==> src/rtl/fib_bin2bcd.sv <==
// Sequential binary-to-BCD converter (shift-and-add-3, "double dabble").
// Sits directly downstream of the Fibonacci engine and converts one N-bit
// result per start/ready handshake into D packed BCD digits, one
// adjust+shift iteration per clock.
module fib_bin2bcd #(
    parameter int N = 21,
    parameter int D = 7
) (
    input  logic           clk,
    input  logic           rst,
    input  logic           start,
    input  logic [N-1:0]   bin,
    output logic           ready,
    output logic           done,
    output logic [4*D-1:0] bcd
);

    localparam int CW = $clog2(N + 1);

    // One-hot state encoding keeps each state decode to a single flop bit.
    typedef enum logic [2:0] {
        IDLE = 3'b001,
        OP   = 3'b010,
        DONE = 3'b100
    } state_e;

    state_e         state_q;
    logic [N-1:0]   shift_q;
    logic [4*D-1:0] work_q;
    logic [4*D-1:0] bcd_q;
    logic [CW-1:0]  cnt_q;
    logic           done_q;

    logic [4*D-1:0] adj;
    logic [4*D-1:0] work_d;
    logic [N-1:0]   shift_d;

    // Add 3 to every work digit that is 5 or more, all digits in parallel,
    // so that the following left shift carries correctly into the next digit.
    always_comb begin
        adj = work_q;
        for (int i = 0; i < D; i++) begin
            if (work_q[4*i +: 4] >= 4'd5) begin
                adj[4*i +: 4] = work_q[4*i +: 4] + 4'd3;
            end
        end
    end

    // Shift the adjusted work register and the binary shift register left as
    // one long register: the binary MSB enters the units digit LSB.
    always_comb begin
        work_d  = (adj << 1) | {{(4*D-1){1'b0}}, shift_q[N-1]};
        shift_d = shift_q << 1;
    end

    // Control FSM plus datapath registers; bcd is only written on the last
    // iteration so intermediate work values never become visible.
    always_ff @(posedge clk) begin
        if (rst) begin
            state_q <= IDLE;
            shift_q <= '0;
            work_q  <= '0;
            bcd_q   <= '0;
            cnt_q   <= '0;
            done_q  <= 1'b0;
        end else begin
            case (state_q)
                IDLE: begin
                    done_q <= 1'b0;
                    if (start) begin
                        shift_q <= bin;
                        work_q  <= '0;
                        cnt_q   <= CW'(N);
                        state_q <= OP;
                    end
                end
                OP: begin
                    work_q  <= work_d;
                    shift_q <= shift_d;
                    cnt_q   <= cnt_q - CW'(1);
                    if (cnt_q == CW'(1)) begin
                        bcd_q   <= work_d;
                        done_q  <= 1'b1;
                        state_q <= DONE;
                    end
                end
                DONE: begin
                    done_q  <= 1'b0;
                    state_q <= IDLE;
                end
                default: begin
                    done_q  <= 1'b0;
                    state_q <= IDLE;
                end
            endcase
        end
    end

    assign ready = (state_q == IDLE);
    assign done  = done_q;
    assign bcd   = bcd_q;

endmodule

==> config.mk <==
export PLATFORM = ihp-sg13g2
export DESIGN_NAME = fib_bin2bcd
export DESIGN_NICKNAME = d
export VERILOG_FILES = /design/src/rtl/fib_bin2bcd.sv
export SDC_FILE = /design/constraint.sdc
export NUM_CORES = 1
export LEC_CHECK = 0
export ABC_AREA = 0
export BUFFER_PORTS_ARGS = -buffer_cell sg13g2_buf_4
export CAP_MARGIN = 20
export CORE_MARGIN = 35
export CORE_UTILIZATION = 64
export CTS_BUF_LIST = sg13g2_buf_8
export DETAILED_ROUTE_END_ITERATION = 6
export PLACE_DENSITY = 0.88
export SYNTH_ARGS = -nofsm -noshare
export SYNTH_HDL_FRONTEND = slang
export SYNTH_SLANG_ARGS = --single-unit
==> constraint.sdc <==
create_clock -name clk -period 2.9 [get_ports clk]
set_input_delay 0.58 -clock clk [delete_from_list [all_inputs] [get_ports clk]]
set_output_delay 0.58 -clock clk [all_outputs]
set_load 0.01 [all_outputs]
==> results.toml, run 1 <==
[power]
pwr-share-comb = 0.058
powerDensity_nw_per_um2 = 257
ir_drop_mv = 7.77
netSwitchingFraction = 0.161
power_switching_uw = 409
p_clk_frac = 0.292
pwr-share-seq = 0.650
leakage_uw = 0.220
p_int_uw = 2130

[clocking]
clk_path_buf_depth = 2
cts_root_buffer = "buf_8"
tritoncts = "built"
cts_resized = 0
cts.sinks = 86
cts_made_buffers = 17
postCtsSetupBuffers = 0
hold_buffers = 0
htree_levels = 4
worstSkewPairLatency_ns = 0.23
path_clk_slew_ns = 0.03

[route]
route.detailed.drc = 0
viasPerCell = 5.78
vias = 3848
routedWlPerCell_um = 23.4
drt_first_iter_violations = 181
totalWireLength_um = 15600
dr.pass1.iters = 4
antenna_left = 0

[timing]
grt_setup_unrepaired = "no"
finalSetupViolCount = 0
setup_tns_ns = 0
period_share = 0.526
fanout_violations = 1
fmax_mhz = 656
slew-limit-headroom = 0.858
skew_ns = 0.00586
hold_viol = 0
worst_slew_pin_slew_ns = 0.355
drv_slew = 0
final.min_clock_period_ns = 1.52

[worst_setup_path]
ff2ff_path_depth = 5
critPathArrivalTime_ns = 1.64
critPathRequiredTime_ns = 3.01
r2r-start = "state_q[0]$_SDFFE_PP1P_"
reg2reg_to = "work_q[21]$_SDFFE_PP0P_"
endpoint_kind = "flop"
worst_setup_path_start_kind = "flop"
path_class = "reg2reg"
path_cells = "nor2b_2 -> nand2_1 -> nor2_1 -> buf_1 -> a21o_1"
r2r_setup_slack_ns = 1.38
crit_start = "state_q[0]$_SDFFE_PP1P_"
max_stage_delay_ns = 0.38
crit_slowest_cell = "nor2_1"
crit_path_max_fanout = 8

[synthesis]
synthFlopType = "dfrbpq_1"
synth_commonest_cells = "dfrbpq_1, a21oi_1, nand2_1"
postSynthCellCount = 496
synth_area_per_cell_um2 = 16.8
syn_area_um2 = 8310
synth_seq_cells = 86
synth_area_leader_cell = "dfrbpq_1"
ys_top_cells_by_area = "dfrbpq_1, a21oi_1, o21ai_1"
ys_warn_count = 1
ys_types = 34
synth_most_common_cell = "dfrbpq_1"
ys_seq_area_frac = 0.507
synth_top_area_share = 0.507

[final_layout]
multi_input_area_um2 = 3440
n_antenna_cell = 0
nets = 682
design_area_um2 = 9890
area_growth_pct = 19.1
nFillCells = 527
drive_above_1_share = 0.113
regArea_um2 = 4210

[grt]
grt_first_pass_wirelength_um = 25100
grt_antenna_before_repair = 0
grt_pass1_vias = 3986
grt_usage = 0.0627
grt_max_degree = 17
overflow = 0

[floorplanning]
die_width_um = 184
start_util = 0.666
ios = 54
die_area_um2 = 33800
rows = 29
die_h_um = 184
coreArea_um2 = 12500
tap-cell-count = 0

[worst_hold_path]
holdPathStages = 2
holdPathEnd = "bcd[22]$_SDFFE_PP0P_"
min_from = "bcd[22]$_SDFFE_PP0P_"
hold_path.class = "reg2reg"

[run]
cap_viol_max_count = 0

[placed_design]
finalWeightedCongestion = 0.494
dp_hpwl_um = 12400
io_buffers = 53
postPlaceCellArea_um2 = 9440

[status]
violations = "fanout limit"
status = "complete, but fails checks"
critical path, delay by kind of cell (launching register included):
| kind | cells | cell delay [ns] |
|---|---|---|
| and+or+nand+nor | 3 | 0.81 |
| DFF | 1 | 0.24 |
| buffers and inverters | 1 | 0.22 |
| AOI/OAI and AO/OA | 1 | 0.14 |
logic make-up (layout without fill, tap and decap cells):
family / Yosys count / in the layout / synth area share
AND/OR/NAND/NOR: 203 / 203 / 0.219
AO/OA/AOI/OAI: 140 / 140 / 0.168
flip-flops: 86 / 86 / 0.507
buffers and inverters: 52 / 137 / 0.0778
XOR/XNOR: 8 / 8 / 0.0140
multiplexers: 6 / 6 / 0.0131
other: 1 / 86 / 0.000874
flip-flops by register name, indices dropped and copies added, names as in the netlist:
name     count
cnt_q        5
shift_q     21
done         1
work_q      28
bcd         28
state_q      3
power by group through the flow:
stage	Combinational (µW)	Clock, µW	Sequential [µW]
floorplan	125	0	1660
global placement	139	0	1670
detailed placement	143	0	1670
CTS	144	751	1650
global route	163	795	1650
finish	147	744	1650
cell usage in the layout, fill, tap and decap left out, drive strengths merged:
| cell type | count |
|---|---|
| xor2 | 1 |
| inv | 24 |
| or2 | 16 |
| nand2 | 48 |
| nor2 | 26 |
| o21ai | 42 |
| nand3 | 15 |
| or3 | 1 |
| nor2b | 4 |
| nand4 | 2 |
| tiehi | 86 |
| and2 | 38 |
| a22oi | 18 |
| buf | 113 |
| a21oi | 54 |
| mux2 | 6 |
| a221oi | 1 |
| nor3 | 25 |
| and3 | 10 |
| xnor2 | 7 |
| nand2b | 2 |
| and4 | 6 |
| nor4 | 9 |
| nand3b | 1 |
| dfrbpq | 86 |
| a21o | 25 |
layout make-up:
type,instances,share of cell area
timing repair buffer,96,0.109
sequential,86,0.426
clock inverter,10,0.00550
inverter,14,0.00789
tie,86,0.0631
clock buffer,17,0.0405
multi-input combinational,357,0.348
routing by layer:
| layer | wire [µm] | global-route usage |
|---|---|---|
| Metal5 | 0 | 0 |
| Metal4 | 339 | 0.000517 |
| Metal3 | 6880 | 0.0999 |
| Metal2 | 8390 | 0.156 |
metrics by stage:
step | total power, µW | worst slack (ns) | utilization | hold WS [ns] | cells
detailed placement | 1810 | 1.19 | 0.757 | 0.289 | 639
global placement | 1810 | 1.22 | 0.757 | 0.280 | 639
global route | 2610 | 1.26 | 0.793 | 0.313 | 666
finish | 2540 | 1.38 | 0.793 | 0.294 | 666
CTS | 2550 | 1.35 | 0.793 | 0.298 | 666
floorplan | 1790 | 1.53 | - | 0.278 | 581
how the worst max path moves through the flow:
stage,endpoint,slack (ns),cells past startpoint
after CTS,ready,1.35,3
after global routing,shift_q[2]$_SDFFE_PP0P_,1.26,7
final,work_q[21]$_SDFFE_PP0P_,1.38,5
after global placement,work_q[13]$_SDFFE_PP0P_,1.22,7
after floorplan,work_q[14]$_SDFFE_PP0P_,1.53,7
after detailed placement,shift_q[16]$_SDFFE_PP0P_,1.19,7
No activity file was read; power rests on OpenSTA's default activity.
==> run 2: changes to the inputs <==
--- a/config.mk
+++ b/config.mk
@@ -9,10 +9,10 @@
 export BUFFER_PORTS_ARGS = -buffer_cell sg13g2_buf_4
 export CAP_MARGIN = 20
 export CORE_MARGIN = 35
-export CORE_UTILIZATION = 64
+export CORE_UTILIZATION = 60
 export CTS_BUF_LIST = sg13g2_buf_8
 export DETAILED_ROUTE_END_ITERATION = 6
-export PLACE_DENSITY = 0.88
+export PLACE_DENSITY = 0.83
 export SYNTH_ARGS = -nofsm -noshare
 export SYNTH_HDL_FRONTEND = slang
 export SYNTH_SLANG_ARGS = --single-unit
==> constraint.sdc (replaced) <==
create_clock -name clk -period 1.6 [get_ports clk]
set_input_delay 0.32 -clock clk [delete_from_list [all_inputs] [get_ports clk]]
set_output_delay 0.32 -clock clk [all_outputs]
set_load 0.01 [all_outputs]
==> results.toml, run 2 (synthesized netlist as in run 1, its figures left out) <==
[final_layout]
utilization = 0.748
multi_input_area_um2 = 3440
nFillCells = 611
drive_above_1_share = 0.112
n_antenna_cell = 0
final_cell_mix = "dfrbpq_1, tiehi, a21oi_1"
area_growth_pct = 20.1
nets = 693
regArea_um2 = 4210

[power]
leakage_uw = 0.268
pwr-share-comb = 0.060
pwr-share-seq = 0.650
total_power_uw = 4610
ir_drop_mv = 4.99
p_int_uw = 3870
netSwitchingFraction = 0.160
powerDensity_nw_per_um2 = 462
power_switching_uw = 739
p_clk_frac = 0.291

[clocking]
tritoncts = "built"
postCtsSetupBuffers = 0
path_clk_slew_ns = 0.03
worstSkewPairLatency_ns = 0.22
clk_path_buf_depth = 2
cts_resized = 0
hold_buffers = 0
htree_levels = 4
cts_made_buffers = 17
cts.sinks = 86
cts_root_buffer = "buf_8"

[placed_design]
dp_hpwl_um = 12800
io_buffers = 53
pre_cts_ws_ns = 0.198
finalWeightedCongestion = 0.504

[timing]
finalSetupViolCount = 0
slew-limit-headroom = 0.905
grt_setup_unrepaired = "no"
drv_slew = 0
fmax_mhz = 688
setup_tns_ns = 0
worst_hold_slack_ns = 0.256
final.min_clock_period_ns = 1.45
fanout_violations = 1
skew_ns = 0.00389
hold_viol = 0
worst_slew_pin_slew_ns = 0.239
fin_ws_ns = 0.148
period_share = 0.908

[route]
viasPerCell = 5.70
routedWlPerCell_um = 23.9
route.detailed.drc = 0
antenna_left = 0
dr.pass1.iters = 5
drt_first_iter_violations = 237
vias = 3862
totalWireLength_um = 16200

[status]
status = "complete, but fails checks"
violations = "fanout limit"

[grt]
grt_first_pass_wirelength_um = 26000
grt_max_degree = 17
grt_antenna_before_repair = 0
overflow = 0
grt_usage = 0.0620
grt_pass1_vias = 4015

[worst_setup_path]
critPathRequiredTime_ns = 1.69
crit_path_max_fanout = 8
path_class = "reg2reg"
endpoint_kind = "flop"
critPathArrivalTime_ns = 1.54
worst_setup_path_start_kind = "flop"
r2r_setup_slack_ns = 0.15

[floorplanning]
coreArea_um2 = 13300
rows = 30
die_width_um = 188
ios = 54
tap-cell-count = 0
start_util = 0.623
die_area_um2 = 35200
die_h_um = 188

[worst_hold_path]
hold_path.class = "in2reg"

[run]
cap_viol_max_count = 0
run 2: changes by cell type in the layout (fill, tap and decap cells not counted):
cell | before | now
buf_1 | 43 | 53
buf_2 | 0 | 1
run 2: power groups by stage:
stage	Clock (µW)	Combinational (µW)	Sequential, µW
after floorplan	0	227	3010
after global placement	0	261	3020
after detailed placement	0	269	3020
after CTS	1360	271	2990
after global routing	1440	308	3000
final	1340	275	3000
run 2: path summary, 6_finish.rpt:
path,endpoint,depth (start not counted),start
hold / removal,cnt_q[1]$_SDFFE_PP0P_,2,rst
setup reg to reg,shift_q[3]$_SDFFE_PP0P_,7,state_q[0]$_SDFFE_PP1P_
setup / recovery,shift_q[3]$_SDFFE_PP0P_,7,state_q[0]$_SDFFE_PP1P_
hold reg to reg,bcd[18]$_SDFFE_PP0P_,2,bcd[18]$_SDFFE_PP0P_
run 2: critical path: stages, from the launching register on:
cell,delay [ns]
dfrbpq_1,0.25
buf_1,0.16
nor2b_2,0.12
buf_1,0.14
a22oi_1,0.22
buf_1,0.22
nand2_1,0.10
a21oi_1,0.10
run 2: layout make-up:
class / instances / area share
Sequential cell: 86 / 0.422
Multi-Input combinational cell: 357 / 0.345
Timing Repair Buffer: 107 / 0.117
Tie cell: 86 / 0.0626
Clock buffer: 17 / 0.0402
Inverter: 14 / 0.00782
Clock inverter: 10 / 0.00546
run 2: metal layers:
layer   vias to the layer above  routed length, µm  GRT usage
Metal5                        -                  0          0
Metal4                        0                566   0.000608
Metal3                       87               7110     0.0979
Metal2                     1720               8540      0.155
Metal1                     2055                  -          -
run 2: through the flow:
stage / area [µm²] / std cells
floorplan: 8930 / 581
global placement: 9520 / 650
detailed placement: 9520 / 650
CTS: 9980 / 677
global route: 9980 / 677
finish: 9980 / 677
==> run 3: changes to the inputs <==
--- a/config.mk
+++ b/config.mk
@@ -12,7 +12,8 @@
 export CORE_UTILIZATION = 60
 export CTS_BUF_LIST = sg13g2_buf_8
 export DETAILED_ROUTE_END_ITERATION = 6
-export PLACE_DENSITY = 0.83
+export GPL_TIMING_DRIVEN = 0
+export PLACE_DENSITY = 0.82
 export SYNTH_ARGS = -nofsm -noshare
 export SYNTH_HDL_FRONTEND = slang
 export SYNTH_SLANG_ARGS = --single-unit
==> results.toml, run 3 (synthesized netlist as in run 1, its figures left out) <==
[final_layout]
n_antenna_cell = 0
drive_above_1_share = 0.165
final_common_cell = "tiehi"
final_cell_mix = "tiehi, dfrbpq_1, buf_4"
area_growth_pct = 26.2
design_area_um2 = 10500
utilization = 0.786
nets = 713

[route]
vias = 4130
wl_metal4_um = 932
dr.pass1.iters = 4
route.detailed.drc = 0
wl_metal2_um = 9000
totalWireLength_um = 18400
wl_metal3_um = 8400
viasPerCell = 5.93
routedWlPerCell_um = 26.3
antenna_left = 0
drt_first_iter_violations = 303

[grt]
overflow = 0
grt_max_degree = 17
grt_pass1_vias = 4054
grt_usage = 0.0692
grt_use_metal3 = 0.116
busiest_layer = "Metal2"
grt_antenna_before_repair = 0
use_metal2 = 0.164
grt_first_pass_wirelength_um = 28200
use_metal4 = 0.00182

[floorplanning]
tap-cell-count = 0
die_width_um = 188
rows = 30
die_h_um = 188
coreArea_um2 = 13300
ios = 54
die_area_um2 = 35200
start_util = 0.623

[clocking]
cts_made_buffers = 17
tritoncts = "built"
path_clk_slew_ns = 0.03
worstSkewPairLatency_ns = 0.23
clk_path_buf_depth = 2
cts.sinks = 86
cts_root_buffer = "buf_8"
htree_levels = 4

[power]
total_power_uw = 4740
powerDensity_nw_per_um2 = 452
ir_drop_mv = 9.03
leakage_uw = 0.253

[timing]
grt_setup_unrepaired = "no"
slew-limit-headroom = 0.895
drv_slew = 0
finalSetupViolCount = 0
skew_ns = 0.00509
final.min_clock_period_ns = 1.51
period_share = 0.946
fmax_mhz = 661
fanout_violations = 1
hold_viol = 0
worst_slew_pin_slew_ns = 0.263

[worst_setup_path]
crit_start = "state_q[0]$_SDFFE_PP1P_"
crit_path_max_fanout = 8
path_class = "reg2reg"
endpoint_kind = "flop"
critPathRequiredTime_ns = 1.71
worst_setup_path_start_kind = "flop"
critPathArrivalTime_ns = 1.62
r2r-start = "state_q[0]$_SDFFE_PP1P_"

[status]
violations = "fanout limit"
status = "complete, but fails checks"

[run]
cap_viol_max_count = 0

[worst_hold_path]
min_from = "bin[0]"
hold_path.class = "in2reg"

[placed_design]
io_buffers = 53
postPlaceCellArea_um2 = 9950
dp_hpwl_um = 14500
finalWeightedCongestion = 0.505
run 3: cell types whose count changed in the layout (fill, tap and decap cells not counted), sizes merged:
cell / previous run / this run
buf: 124 / 144
run 3: area by class of cell:
class	count	area (µm²)
buffer	38	568
clock buffer	17	401
clock inverter	10	54.4
fill	546	2850
inverter	14	78.0
multi-input combinational	357	3460
sequential	86	4210
tie	86	624
timing repair buffer	89	1090
run 3: repair_timing:
| item | 4_1_cts | 5_1_grt |
|---|---|---|
| setup buffers | 1 | 0 |
| pin swaps | 1 | 1 |
| hold buffers | 0 | 0 |
| endpoints found under the setup margin | 35 | 31 |
| gates resized for setup | 14 | 7 |
run 3: where the power goes:
| part | total [µW] | internal, µW | switching (µW) |
|---|---|---|---|
| Sequential | 2990 | 2970 | 21.1 |
| Clock | 1370 | 792 | 574 |
| Combinational | 376 | 176 | 200 |
run 3: metrics by stage:
step / setup TNS (ns) / instances / setup slack (ns) / hold WS, ns
2_1_floorplan: 0 / 581 / 0.494 / 0.278
4_1_cts: 0 / 697 / 0.00827 / 0.274
5_1_grt: 0 / 697 / 0.000350 / 0.282
3_5_place_dp: -9.37 / 669 / -0.458 / 0.284
6_report: 0 / 697 / 0.0861 / 0.287
3_3_place_gp: 0 / 634 / 0.313 / 0.281
run 3: layer usage:
| layer | part of all wire | vias to the layer above |
|---|---|---|
| Metal1 | - | 2099 |
| Metal2 | 0.49 | 1844 |
| Metal3 | 0.46 | 183 |
| Metal4 | 0.051 | 4 |
| Metal5 | 0.0013 | - |
run 3: worst max-delay path, cell delays in order, from the launching register on:
cell	delay, ns
dfrbpq_2	0.20
buf_16	0.07
buf_4	0.10
nor2b_2	0.04
buf_4	0.08
buf_4	0.09
a221oi_1	0.23
buf_8	0.13
buf_8	0.09
buf_16	0.07
buf_4	0.11
and2_1	0.10
a21o_1	0.07
run 3: worst paths after layout:
path / endpoint / slack, ns / depth (start not counted)
setup / recovery: work_q[18]$_SDFFE_PP0P_ / 0.09 / 12
hold / removal: shift_q[0]$_SDFFE_PP0P_ / 0.29 / 3
setup reg to reg: work_q[18]$_SDFFE_PP0P_ / 0.09 / 12
hold reg to reg: bcd[22]$_SDFFE_PP0P_ / 0.29 / 2
